`src/rtl/pattern_tx_pkg.sv`:
```
// ---------------------------------------------------------------------------
// pattern_tx_pkg
//
// Purpose:
//   Shared definitions for the pattern transmitter: default parameter values,
//   the FSM state encoding, and a helper that turns the requested length into
//   the number of bits actually sent.
//
// Contents:
//   DEFAULT_WIDTH    default maximum pattern length in bits
//   DEFAULT_CLK_DIV  default clk cycles per bit period
//   LEN_W            width of the len input and of the bit counter
//   state_t          FSM states ST_IDLE / ST_SHIFT / ST_DONE
//   effective_len()  maps len=0 or len>max onto max
// ---------------------------------------------------------------------------
package pattern_tx_pkg;

    localparam int DEFAULT_WIDTH   = 8;
    localparam int DEFAULT_CLK_DIV = 25_000_000;
    localparam int LEN_W           = 5;

    typedef enum logic [1:0] {
        ST_IDLE  = 2'd0,
        ST_SHIFT = 2'd1,
        ST_DONE  = 2'd2
    } state_t;

    // A length of zero, or one longer than the shift register, means
    // "send the whole pattern". Any other value is used as is.
    function automatic logic [LEN_W-1:0] effective_len(
        input logic [LEN_W-1:0] len,
        input int unsigned      max_len
    );
        if (len == '0 || 32'(len) > max_len) begin
            return LEN_W'(max_len);
        end
        return len;
    endfunction

endpackage

```
`src/rtl/pattern_tx_tick_gen.sv`:
```
// ---------------------------------------------------------------------------
// tick_gen
//
// Purpose:
//   Bit-period divider. While enabled it counts 0..CLK_DIV-1 and wraps,
//   raising tick for exactly the cycle in which the count is CLK_DIV-1.
//   While disabled the count is held at zero and tick stays low, so every
//   enable starts a fresh, full-length bit period.
//
// Ports:
//   clk   in   system clock, rising edge
//   clr   in   asynchronous active-high reset
//   en    in   count enable; count clears when low
//   tick  out  one-cycle pulse at the end of each bit period
// ---------------------------------------------------------------------------
module tick_gen
    import pattern_tx_pkg::*;
#(
    parameter int CLK_DIV = DEFAULT_CLK_DIV
) (
    input  logic clk,
    input  logic clr,
    input  logic en,
    output logic tick
);

    localparam int              CNT_W = (CLK_DIV > 1) ? $clog2(CLK_DIV) : 1;
    localparam logic [CNT_W-1:0] LAST = CNT_W'(CLK_DIV - 1);

    logic [CNT_W-1:0] count_q;
    logic [CNT_W-1:0] count_d;

    // Tick is decoded straight from the registered count so it falls the
    // instant en drops or clr forces the count back to zero.
    assign tick = en && (count_q == LAST);

    // Next count: hold at zero when disabled, wrap after the last cycle of
    // the bit period, otherwise advance by one.
    always_comb begin
        count_d = count_q;
        if (!en) begin
            count_d = '0;
        end else if (count_q == LAST) begin
            count_d = '0;
        end else begin
            count_d = count_q + CNT_W'(1);
        end
    end

    // Divider register with asynchronous clear.
    always_ff @(posedge clk or posedge clr) begin
        if (clr) begin
            count_q <= '0;
        end else begin
            count_q <= count_d;
        end
    end

endmodule

```
`src/rtl/pattern_tx.sv`:
```
// ---------------------------------------------------------------------------
// pattern_tx
//
// Purpose:
//   Serial stimulus generator for a state machine under test. On an accepted
//   start it latches a pattern and a length, shifts the pattern out MSB first
//   on x_out, one bit per CLK_DIV clocks, and at the end of every bit period
//   captures the response bit z_in into resp. A one-cycle done pulse marks
//   the end of the transfer.
//
// Ports:
//   clk      in   system clock, rising edge
//   clr      in   asynchronous active-high reset
//   start    in   transfer request, only looked at in IDLE
//   pattern  in   [WIDTH-1:0] bits to send, MSB first
//   len      in   [4:0] number of bits to send (0 or >WIDTH means WIDTH)
//   z_in     in   response bit from the machine under test
//   x_out    out  serial stimulus bit (0 outside a transfer)
//   tick     out  one-cycle pulse at the end of each bit period
//   busy     out  high while bits are being shifted
//   done     out  one-cycle pulse after the last bit
//   resp     out  [WIDTH-1:0] captured responses, first sample highest
// ---------------------------------------------------------------------------
module pattern_tx
    import pattern_tx_pkg::*;
#(
    parameter int WIDTH   = DEFAULT_WIDTH,
    parameter int CLK_DIV = DEFAULT_CLK_DIV
) (
    input  logic             clk,
    input  logic             clr,
    input  logic             start,
    input  logic [WIDTH-1:0] pattern,
    input  logic [LEN_W-1:0] len,
    input  logic             z_in,
    output logic             x_out,
    output logic             tick,
    output logic             busy,
    output logic             done,
    output logic [WIDTH-1:0] resp
);

    state_t           state_q;
    state_t           state_d;
    logic [WIDTH-1:0] shreg_q;
    logic [WIDTH-1:0] shreg_d;
    logic [LEN_W-1:0] bitcnt_q;
    logic [LEN_W-1:0] bitcnt_d;
    logic [WIDTH-1:0] resp_q;
    logic [WIDTH-1:0] resp_d;
    logic             tick_en;

    // The divider only runs while shifting; leaving SHIFT (including via
    // clr) clears it, so a new transfer always begins at count zero.
    assign tick_en = (state_q == ST_SHIFT);

    tick_gen #(
        .CLK_DIV (CLK_DIV)
    ) u_tick_gen (
        .clk  (clk),
        .clr  (clr),
        .en   (tick_en),
        .tick (tick)
    );

    // Outputs are decoded from registered state only, so clr takes them to
    // zero immediately without waiting for a clock edge.
    assign busy  = (state_q == ST_SHIFT);
    assign done  = (state_q == ST_DONE);
    assign x_out = (state_q == ST_SHIFT) ? shreg_q[WIDTH-1] : 1'b0;
    assign resp  = resp_q;

    // Next-state logic. IDLE loads a new transfer on start. SHIFT advances
    // one bit per tick: the response bit is sampled at the same edge that
    // moves the next stimulus bit to the MSB, and the edge that takes the
    // counter from one to zero ends the transfer. DONE lasts one cycle and
    // ignores start, so a held start re-triggers from the following IDLE.
    always_comb begin
        state_d  = state_q;
        shreg_d  = shreg_q;
        bitcnt_d = bitcnt_q;
        resp_d   = resp_q;
        case (state_q)
            ST_IDLE: begin
                if (start) begin
                    shreg_d  = pattern;
                    bitcnt_d = effective_len(len, WIDTH);
                    resp_d   = '0;
                    state_d  = ST_SHIFT;
                end
            end
            ST_SHIFT: begin
                if (tick) begin
                    resp_d   = {resp_q[WIDTH-2:0], z_in};
                    shreg_d  = {shreg_q[WIDTH-2:0], 1'b0};
                    bitcnt_d = bitcnt_q - LEN_W'(1);
                    if (bitcnt_q == LEN_W'(1)) begin
                        state_d = ST_DONE;
                    end
                end
            end
            ST_DONE: begin
                state_d = ST_IDLE;
            end
            default: begin
                state_d = ST_IDLE;
            end
        endcase
    end

    // State registers. clr abandons any transfer in progress; since the
    // counters and state all return to IDLE values, nothing resumes.
    always_ff @(posedge clk or posedge clr) begin
        if (clr) begin
            state_q  <= ST_IDLE;
            shreg_q  <= '0;
            bitcnt_q <= '0;
            resp_q   <= '0;
        end else begin
            state_q  <= state_d;
            shreg_q  <= shreg_d;
            bitcnt_q <= bitcnt_d;
            resp_q   <= resp_d;
        end
    end

endmodule

```
`config.mk`:
```
export PLATFORM = asap7
export DESIGN_NAME = pattern_tx
export DESIGN_NICKNAME = d
export VERILOG_FILES = /design/src/rtl/pattern_tx_pkg.sv /design/src/rtl/pattern_tx_tick_gen.sv /design/src/rtl/pattern_tx.sv
export SDC_FILE = /design/constraint.sdc
export NUM_CORES = 1
export LEC_CHECK = 0
export ABC_AREA = 1
export BUFFER_PORTS_ARGS = -buffer_cell BUFx2_ASAP7_75t_R
export CAP_MARGIN = 20
export CORE_MARGIN = 1.2
export CORE_UTILIZATION = 46
export CORNER = WC
export CTS_BUF_LIST = BUFx8_ASAP7_75t_R
export CTS_CLUSTER_DIAMETER = 5
export DETAILED_ROUTE_END_ITERATION = 16
export GPL_ROUTABILITY_DRIVEN = 1
export GPL_TIMING_DRIVEN = 0
export HOLD_SLACK_MARGIN = 2.0
export PLACE_DENSITY = 0.66
export RECOVER_POWER = 100
export SLEW_MARGIN = 0
export SYNTH_ARGS = -nofsm -noshare
export SYNTH_HDL_FRONTEND = slang
export SYNTH_SLANG_ARGS = --single-unit
```
`constraint.sdc`:
```
# times in ps, capacitances in fF
create_clock -name clk -period 905 [get_ports clk]
set_input_delay 226.25 -clock clk [delete_from_list [all_inputs] [get_ports clk]]
set_output_delay 226.25 -clock clk [all_outputs]
set_load 2 [all_outputs]
```
`asap7_excerpts/config.mk`:
```
# Some lines of asap7/config.mk
# The design's config.mk overrides what is set with ?=.
export DONT_USE_CELLS          = *x1p*_ASAP7* *xp*_ASAP7*
export DONT_USE_CELLS          += SDF* ICG*
export MIN_ROUTING_LAYER       ?= M2
export MIN_CLK_ROUTING_LAYER   ?= M4
export MAX_ROUTING_LAYER       ?= M7
```
`asap7_excerpts/tech.lef`:
```
# Some lines of asap7/lef/asap7_tech_1x_201209.lef
LAYER M2
  TYPE ROUTING ;
  DIRECTION HORIZONTAL ;
  WIDTH 0.018 ;
  PITCH 0.045 0.036 ;
END M2
LAYER M3
  TYPE ROUTING ;
  DIRECTION VERTICAL ;
  PITCH 0.036 ;
  WIDTH 0.018 ;
END M3
LAYER M4
  TYPE ROUTING ;
  DIRECTION HORIZONTAL ;
  PITCH 0.048 ;
  WIDTH 0.024 ;
END M4
LAYER M5
  TYPE ROUTING ;
  DIRECTION VERTICAL ;
  PITCH 0.048 ;
  WIDTH 0.024 ;
END M5
LAYER M6
  TYPE ROUTING ;
  DIRECTION HORIZONTAL ;
  PITCH 0.064 ;
  WIDTH 0.032 ;
END M6
LAYER M7
  TYPE ROUTING ;
  DIRECTION VERTICAL ;
  PITCH 0.064 ;
  WIDTH 0.032 ;
  TYPE ROUTING ;
  DIRECTION VERTICAL ;
END M7
# Some lines of asap7/lef/asap7sc7p5t_28_R_1x_220121a.lef
SITE asap7sc7p5t
  CLASS CORE ;
  SIZE 0.054 BY 0.270 ;
END asap7sc7p5t
```
`asap7_excerpts/setRC.tcl`:
```
# Some lines of asap7/setRC.tcl
# kohm/um and fF/um, for estimates until the routed wires are extracted.
set_layer_rc -layer M2 -resistance 4.62311E-02 -capacitance 1.84542E-01
set_layer_rc -layer M3 -resistance 3.63251E-02 -capacitance 1.53955E-01
set_layer_rc -layer M4 -resistance 2.03083E-02 -capacitance 1.89434E-01
set_layer_rc -layer M5 -resistance 1.93005E-02 -capacitance 1.71593E-01
set_layer_rc -layer M6 -resistance 1.18619E-02 -capacitance 1.76146E-01
set_layer_rc -layer M7 -resistance 1.25311E-02 -capacitance 1.47030E-01
set_wire_rc -signal -resistance 3.23151E-02 -capacitance 1.73323E-01
set_wire_rc -clock -resistance 5.13971E-02 -capacitance 1.44549E-01
```
`asap7_excerpts/cells.lib`:
```
/* An excerpt, not the whole library; the values are those that the flow read. Cells: for some kinds
   of gate, the type with the most total area after synthesis. Some cells of the worst setup path
   after layout are included. Delay tables are given for some arcs of that path, cut to the rows and
   columns near its slews and loads. Units and nominal conditions, the same in each file, are given
   once. Everything else is left out. */
/* asap7/lib/NLDM/asap7sc7p5t_INVBUF_RVT_SS_nldm_220122.lib.gz */
library (asap7sc7p5t_INVBUF_RVT_SS_nldm_211120) {
  delay_model : table_lookup;
  capacitive_load_unit (1,ff);
  leakage_power_unit : "1pW";
  time_unit : "1ps";
  voltage_unit : "1V";
  nom_temperature : 100;
  nom_voltage : 0.63;
  operating_conditions (PVT_0P63V_100C) {
    process : 1;
    temperature : 100;
    voltage : 0.63;
  }
  lu_table_template (delay_template_7x7_x1) {
    variable_1 : input_net_transition;
    variable_2 : total_output_net_capacitance;
  }
  cell (BUFx2_ASAP7_75t_R) {
    area : 0.0729;
    pin (Y) {
      direction : output;
      function : "A";
      timing () {
        related_pin : "A";
        timing_sense : positive_unate;
        timing_type : combinational;
        cell_fall (delay_template_7x7_x1) {
          index_1 ("10, 20");
          index_2 ("1.44, 2.88");
          values ( \
            "29.3422, 33.9744", \
            "32.9584, 37.607" \
          );
        }
      }
    }
    pin (A) {
      direction : input;
      capacitance : 0.5065;
    }
  }
}
/* asap7/lib/NLDM/asap7sc7p5t_OA_RVT_SS_nldm_211120.lib.gz */
library (asap7sc7p5t_OA_RVT_SS_nldm_211120) {
  cell (OAI21x1_ASAP7_75t_R) {
    area : 0.11664;
    leakage_power () {
      value : 1909.21;
    }
    pin (Y) {
      direction : output;
      function : "(!A1 * !A2) + (!B)";
    }
    pin (A1) {
      direction : input;
      capacitance : 1.02824;
    }
    pin (A2) {
      direction : input;
      capacitance : 0.874367;
    }
    pin (B) {
      direction : input;
      capacitance : 1.16756;
    }
  }
}
/* asap7/lib/NLDM/asap7sc7p5t_SEQ_RVT_SS_nldm_220123.lib */
library (asap7sc7p5t_SEQ_RVT_SS_nldm_220123) {
  lu_table_template (delay_template_7x7) {
    variable_1 : input_net_transition;
    variable_2 : total_output_net_capacitance;
  }
  cell (DFFASRHQNx1_ASAP7_75t_R) {
    area : 0.37908;
    leakage_power () {
      value : 4004.39;
    }
    pin (QN) {
      direction : output;
      function : "IQN";
      timing () {
        related_pin : "CLK";
        timing_sense : non_unate;
        timing_type : rising_edge;
        cell_rise (delay_template_7x7) {
          index_1 ("20, 40, 80");
          index_2 ("2.88, 5.76");
          values ( \
            "102.605, 124.919", \
            "109.524, 131.846", \
            "120.426, 142.748" \
          );
        }
      }
    }
    pin (CLK) {
      direction : input;
      capacitance : 0.433982;
    }
    pin (D) {
      direction : input;
      capacitance : 0.527811;
    }
    pin (RESETN) {
      direction : input;
      capacitance : 0.704025;
    }
    pin (SETN) {
      direction : input;
      capacitance : 1.02641;
    }
    ff (IQN,IQNN) {
      clear : "!SETN";
      clocked_on : "CLK";
      next_state : "!D";
      preset : "!RESETN";
    }
  }
}
/* asap7/lib/NLDM/asap7sc7p5t_SIMPLE_RVT_SS_nldm_211120.lib.gz */
library (asap7sc7p5t_SIMPLE_RVT_SS_nldm_211120) {
  lu_table_template (delay_template_7x7_x1) {
    variable_1 : input_net_transition;
    variable_2 : total_output_net_capacitance;
  }
  cell (AND2x2_ASAP7_75t_R) {
    area : 0.08748;
    pin (Y) {
      direction : output;
      function : "(A * B)";
      timing () {
        related_pin : "B";
        timing_sense : positive_unate;
        timing_type : combinational;
        cell_fall (delay_template_7x7_x1) {
          index_1 ("80, 160, 320");
          index_2 ("1.44, 2.88");
          values ( \
            "52.0512, 57.0897", \
            "67.3305, 72.7524", \
            "87.5312, 93.6967" \
          );
        }
      }
    }
    pin (A) {
      direction : input;
      capacitance : 0.447496;
    }
    pin (B) {
      direction : input;
      capacitance : 0.490388;
    }
  }
  cell (AND3x1_ASAP7_75t_R) {
    area : 0.08748;
    leakage_power () {
      value : 1507.8;
    }
    pin (Y) {
      direction : output;
      function : "(A * B * C)";
    }
    pin (A) {
      direction : input;
      capacitance : 0.548668;
    }
    pin (B) {
      direction : input;
      capacitance : 0.511133;
    }
    pin (C) {
      direction : input;
      capacitance : 0.510343;
    }
  }
  cell (NAND2x1_ASAP7_75t_R) {
    area : 0.08748;
    pin (Y) {
      direction : output;
      function : "(!A) + (!B)";
      timing () {
        related_pin : "A";
        timing_sense : negative_unate;
        timing_type : combinational;
        cell_rise (delay_template_7x7_x1) {
          index_1 ("20, 40");
          index_2 ("1.44, 2.88, 5.76");
          values ( \
            "25.1208, 34.5319, 53.1347", \
            "32.5429, 42.1174, 60.3528" \
          );
        }
      }
    }
    pin (A) {
      direction : input;
      capacitance : 0.924899;
    }
    pin (B) {
      direction : input;
      capacitance : 0.924444;
    }
  }
  cell (NOR2x1_ASAP7_75t_R) {
    area : 0.08748;
    leakage_power () {
      value : 1352.53;
    }
    pin (Y) {
      direction : output;
      function : "(!A * !B)";
      timing () {
        related_pin : "B";
        timing_sense : negative_unate;
        timing_type : combinational;
        cell_fall (delay_template_7x7_x1) {
          index_1 ("40, 80, 160");
          index_2 ("0.72, 1.44, 2.88, 5.76, 11.52, 23.04");
          values ( \
            "20.5977, 25.8017, 33.9297, 48.0459, 75.9674, 131.651", \
            "27.8939, 35.2207, 46.3748, 63.4005, 91.3216, 146.939", \
            "38.4387, 48.4326, 64.1508, 87.6635, 122.453, 178.686" \
          );
        }
      }
    }
    pin (A) {
      direction : input;
      capacitance : 0.940205;
    }
    pin (B) {
      direction : input;
      capacitance : 0.955654;
    }
  }
}
```
# Word-level counts from Yosys, hierarchy flattened

Cells that the tools add are included.

Flip-flop bits (word level): 48
Output and inout port bits: 12

Add/subtract/negate cells: 2
Mux-type cells: 21
Order comparisons: 1
Equal/unequal tests: 7
Reduce and logical (&&, ||, !) cells: 7

Operator list:

| operator              | count |
|---|---|
| $mux 25               | 2 |
| $mux 8                | 4 |
| $pmux 8 s2            | 2 |
| $add 25x1->25 const B | 1 |
| $eq 25x25->1 const B  | 1 |
| $mux 5                | 4 |
| $pmux 5 s2            | 1 |
| $mux 2                | 3 |
| $ne 2x2->1 const B    | 3 |
| $reduce_and 3->1      | 2 |
| $eq 5x1->1 const B    | 1 |
| $gt 5x4->1 const B    | 1 |
| $logic_not 5->1       | 1 |
| $sub 5x1->5 const B   | 1 |
| $mux 1                | 4 |
| $pmux 2 s2            | 1 |
| $eq 2x1->1 const B    | 1 |
| $eq 2x2->1 const B    | 1 |
| $logic_not 2->1       | 1 |
| $reduce_bool 2->1     | 1 |
| $logic_and 1x1->1     | 1 |
| $logic_or 1x1->1      | 1 |

# Longest topological paths before layout

Depth after elaboration: 8
Mapped depth: 9
Gate-level depth less buffers: 9

# Cells and area by module

A second synthesis with hierarchy kept.

Cells, all modules: 329
Area total of the unflattened synthesis: 45.329 um2

Modules (own cells, without submodules):

| module     | times used | seq. area each (um2) | area an instance (um2) | cells an instance |
|---|---|---|---|---|
| tick_gen   | 1          | 9.477                | 25.063                 | 185 |
| pattern_tx | 1          | 8.719                | 20.266                 | 144 |

# Worst setup path before layout

No wires, ideal clock.

Path kind: register to output
From: register u_tick_gen.count_q[0]
To: output tick
Arrival time: 324.2 ps
Path slack: 354.5 ps
Cell stages (with the launch flop): 7
Buffers on the path: 0
Required time: 678.8 ps
Cells stage by stage: DFFASRHQNx1 NOR2x2 NAND2x2 NOR2x1 NAND2x1 NOR2x1 AND2x2

Word-level cells in the longest chain between the ends: 2

RTL lines:

| item                     | line                      | text |
|---|---|---|
| start: declaration       | pattern_tx_tick_gen.sv:30 | `logic [CNT_W-1:0] count_q;` |
| start signal: assignment | pattern_tx_tick_gen.sv:55 | `count_q <= count_d;` |
| $eq 25x25->1             | pattern_tx_tick_gen.sv:35 | `assign tick = en && (count_q == LAST);` |
| $logic_and 1x1->1        | pattern_tx_tick_gen.sv:35 |  |
| end: declaration         | pattern_tx.sv:37          | `output logic tick,` |

Every way passes these cells.

# Final worst setup path

Ends and elaborated chain as after synthesis.

# The excerpt's cells in the synthesized netlist

Instances and area:

| cell type        | count | total area (um2) |
|---|---|---|
| DFFASRHQNx1      | 48    | 18.196 |
| OAI21x1          | 29    | 3.383 |
| NOR2x1           | 37    | 3.237 |
| AND3x1           | 34    | 2.974 |
| NAND2x1          | 34    | 2.974 |
| AND2x2           | 10    | 0.875 |
| BUFx2            | 6     | 0.437 |
| other types (22) | 111   | 8.850 |
| all cells        | 309   | 40.926 |

# Slew, load and delay along the final worst setup path

With extracted wires. A load is pins plus wire; the timer also models wire resistance, so a delay can differ from the table's value at that load.

Path kind: register to output
Clock arrival at the launching flip-flop: 68.3 ps

Arcs:

| cell type   | arc     | transitions | wire delay to the input (ps) | input transition (ps) | load (fF) | cell delay (ps) |
|---|---|---|---|---|---|---|
| DFFASRHQNx1 | CLK->QN | rise->rise  | 0.0                          | 25.6                  | 4.28      | 115.3 |
| NOR2x2      | A->Y    | rise->fall  | 0.2                          | 83.6                  | 1.77      | 34.3 |
| NAND2x1     | A->Y    | fall->rise  | 0.2                          | 32.4                  | 5.45      | 55.4 |
| NOR2x1      | B->Y    | rise->fall  | 0.7                          | 91.2                  | 1.14      | 33.8 |
| NAND2x1     | A->Y    | fall->rise  | 0.1                          | 33.3                  | 2.25      | 35.3 |
| NOR2x1      | B->Y    | rise->fall  | 0.4                          | 45.3                  | 7.34      | 56.7 |
| AND2x2      | B->Y    | fall->fall  | 1.0                          | 88.6                  | 1.26      | 53.0 |
| BUFx2       | A->Y    | fall->fall  | 0.1                          | 17.2                  | 2.52      | 35.3 |

Arrival time: 490.3 ps
Required time: 678.8 ps
Path slack: 188.5 ps

==> key figures <==
Status
  – Outcome: complete, no violations

Clock network
  – Clock Sinks: 48
  – CTS tree: built
  – CTS Buf Count: 5
  – Clk root buf: BUFx8
  – H-Tree Depth: 2
  – Hold buffers post-CTS: 0
  – Clock transition at the registers of the reported paths: 26 ps
  – Clock buffer depth: 2
  – Clock latency on the worst-skew pair: 70 ps
  – Post-CTS Setup Bufs: 0
  – Post-CTS sizing: 0

Drt
  – Remaining DRCs: 0
  – TritonRoute pass-1 iters: 3
  – Remaining antenna violation count after routing: 0
  – Final wirelength: 693 µm
  – Vias/cell: about 6
  – DR vias: approximately 2.8k
  – WL per Instance: 1.500 µm
  – WL M3: 354 µm
  – M2 WL: 274 µm
  – DRT iter0 DRCs: 40
  – M4 wire length: 38 µm

Setup path
  – Worst-path cell chain: NOR2x2 > NAND2x1 > NOR2x1 > NAND2x1 > NOR2x1 > AND2x2 > BUFx2
  – CP Launch Type: register
  – Arrival time worst endpoint: 490 ps
  – Crit path largest cell delay: between 100 and 150 ps
  – Crit path max fanout: 10
  – CP Capture Type: output pin
  – CP max-delay cell: DFFASRHQNx1
  – Setup CP Type: reg -> out
  – Worst Path Required: just under 700 ps

Final layout
  – Layout Utilization: 0.5605
  – Antenna Diode Count: 0
  – Cell area after layout: 48.07 µm²
  – Final net count: 410
  – Layout cell share with drive strength beyond 1: 0.1878
  – Area growth, synth to finish: 17.46%
  – Fillers: 523

STA
  – Count of final hold-check violations: 0
  – Unrepaired setup endpoints after global routing: no
  – Final slew viol count: 0
  – Worst-Margin Slew: approximately 190 ps
  – Post-layout min period: approximately 720 ps
  – TNS Setup: 0 ps
  – Max Freq: about 1400 MHz
  – Clk_skew: 4.194 ps
  – Finish-stage setup viols: 0
  – Post-route clock period utilization: 0.7918
  – Relative max-transition margin: 0.4034

Die
  – Starting Density: 0.4772
  – Ports: 29
  – # rows: 34
  – Die width: ~12 µm
  – Core region area: 85.76 µm²
  – DIE AREA: roughly 140 µm²
  – DIE HEIGHT: roughly 12 µm

Power and ir drop
  – Max IR drop VDD: ~0.0011 V
  – Power, Total: 0.1410 mW
  – LEAKAGE: 484.5 nW
  – P per Cell Area: between 2000 and 3000 nW/µm²

Yosys
  – Synth cell types: 29
  – Ys Warns: 1
  – Seq/Total Area, Yosys: 0.4446
  – Synth Cell Area: 40.93 µm²
  – Ys async rst share: 1.000
  – Cells after synthesis: ~310
  – Synthesized flop and latch total: 48
  – Top_reg_cell synth: DFFASRHQNx1
  – Mean Syn Cell Area: 0.1324 µm²

Placed design
  – GP Congestion: 0.5766
  – Final HPWL DP: 538.1 µm
  – Port-buffer cells: 28
  – Area after DPL: 47.49 µm²

Global routing
  – Tot GR Track Use: 0.06549
  – Number of global-route vias before repair: 2650
  – Global-route wire length before repair: 1197 µm
  – Remaining Overflow, GRT: 0
  – Largest net degree at the start of global routing: 21

Flow run
  – Max_cap viols: 0

Hold path
  – Hold Path Class: reg -> reg
final cells by class:
class | instances | area (µm²) | share of cell area
clock inverters | 3 | 0.2187 | 0.004550
flip-flops and latches | 48 | 18.20 | 0.3785
inverters | 50 | 2.187 | 0.04550
clock buffers | 5 | 0.8748 | 0.01820
plain buffers | 9 | 0.6707 | 0.01395
tie cells | 48 | 2.100 | 0.04368
well taps | 68 | 1.983 | 0.04125
repair buffers | 30 | 2.187 | 0.04550
multi-input cells | 201 | 19.65 | 0.4089
logic make-up after synthesis:
logic type | Yosys count | share of synthesized area
simple gates | 129 | 0.2854
compound gates | 70 | 0.1885
buf+inv | 59 | 0.07268
flops | 48 | 0.4446
xor+xnor | 2 | 0.007838
other cells | 1 | 0.001069
sequential cells by signal, indices dropped and copies added, names as in the netlist:
name	cells
u_tick_gen.count_q	25
resp	8
shreg_q	8
bitcnt_q	5
state_q	2
layer usage:
layer  share of wire  track usage
M4             0.055      0.01939
M7                 0            0
M6                 0            0
M2              0.40       0.1476
M3              0.51       0.1344
M5             0.036      0.01793
stage by stage:
step	setup slack, ps	hold slack, ps	instances
floorplan	354.5	82.27	356
global placement	289.0	85.43	452
detailed placement	289.8	86.47	454
CTS	207.9	86.29	462
global route	167.7	88.60	462
finish	188.5	85.12	462
worst max-delay path: cells and delay by family, from the launching register on:
| family | cells | cell delay, ps |
|---|---|---|
| buffers and inverters | 1 | 35 |
| AND/OR/NAND/NOR | 6 | 268 |
| flip-flops | 1 | 115 |
path summary, 6_finish.rpt:
path / start / endpoint / slack [ps] / cells past startpoint
setup / recovery: u_tick_gen.count_q[0]$_DFF_PP0_ / tick / 188 / 7
hold / removal: u_tick_gen.count_q[21]$_DFF_PP0_ / u_tick_gen.count_q[21]$_DFF_PP0_ / 85 / 1
setup reg to reg: u_tick_gen.count_q[0]$_DFF_PP0_ / shreg_q[3]$_DFFE_PP0P_ / 374 / 9
hold reg to reg: u_tick_gen.count_q[21]$_DFF_PP0_ / u_tick_gen.count_q[21]$_DFF_PP0_ / 85 / 1
max in group asynchronous: clr / u_tick_gen.count_q[8]$_DFF_PP0_ / 451 / 4
min in group asynchronous: clr / resp[4]$_DFFE_PP0P_ / 201 / 2
cells in the final DEF, fill, tap and decap left out, drive strengths merged, types with 3 or more instances in the layout:
cell / instances
AND2: 10
AND3: 34
AO21: 26
AOI21: 8
BUF: 44
DFFASRHQN: 48
INV: 53
NAND2: 35
NOR2: 38
OA21: 3
OAI21: 29
OR3: 4
TIEHI: 48
where the power goes:
group / leakage (nW) / internal [mW] / switching [mW]
Combinational: 367 / 0.0235 / 0.0250
Sequential: 97.9 / 0.0502 / 0.00946
Clock: 19.7 / 0.0158 / 0.0165
synth_stat cells (all sizes together) (3+ instances only):
cell | number | area [µm²]
AO21 | 26 | 2.391
BUF | 9 | 0.7582
OR3 | 4 | 0.3499
DFFASRHQN | 48 | 18.20
INV | 50 | 2.216
OAI21 | 29 | 3.383
AOI21 | 8 | 0.9331
NOR2 | 38 | 3.383
AND2 | 10 | 0.8748
OA21 | 3 | 0.3062
AND3 | 34 | 2.974
NAND2 | 35 | 3.120
Power figures use the tool's default switching activity.
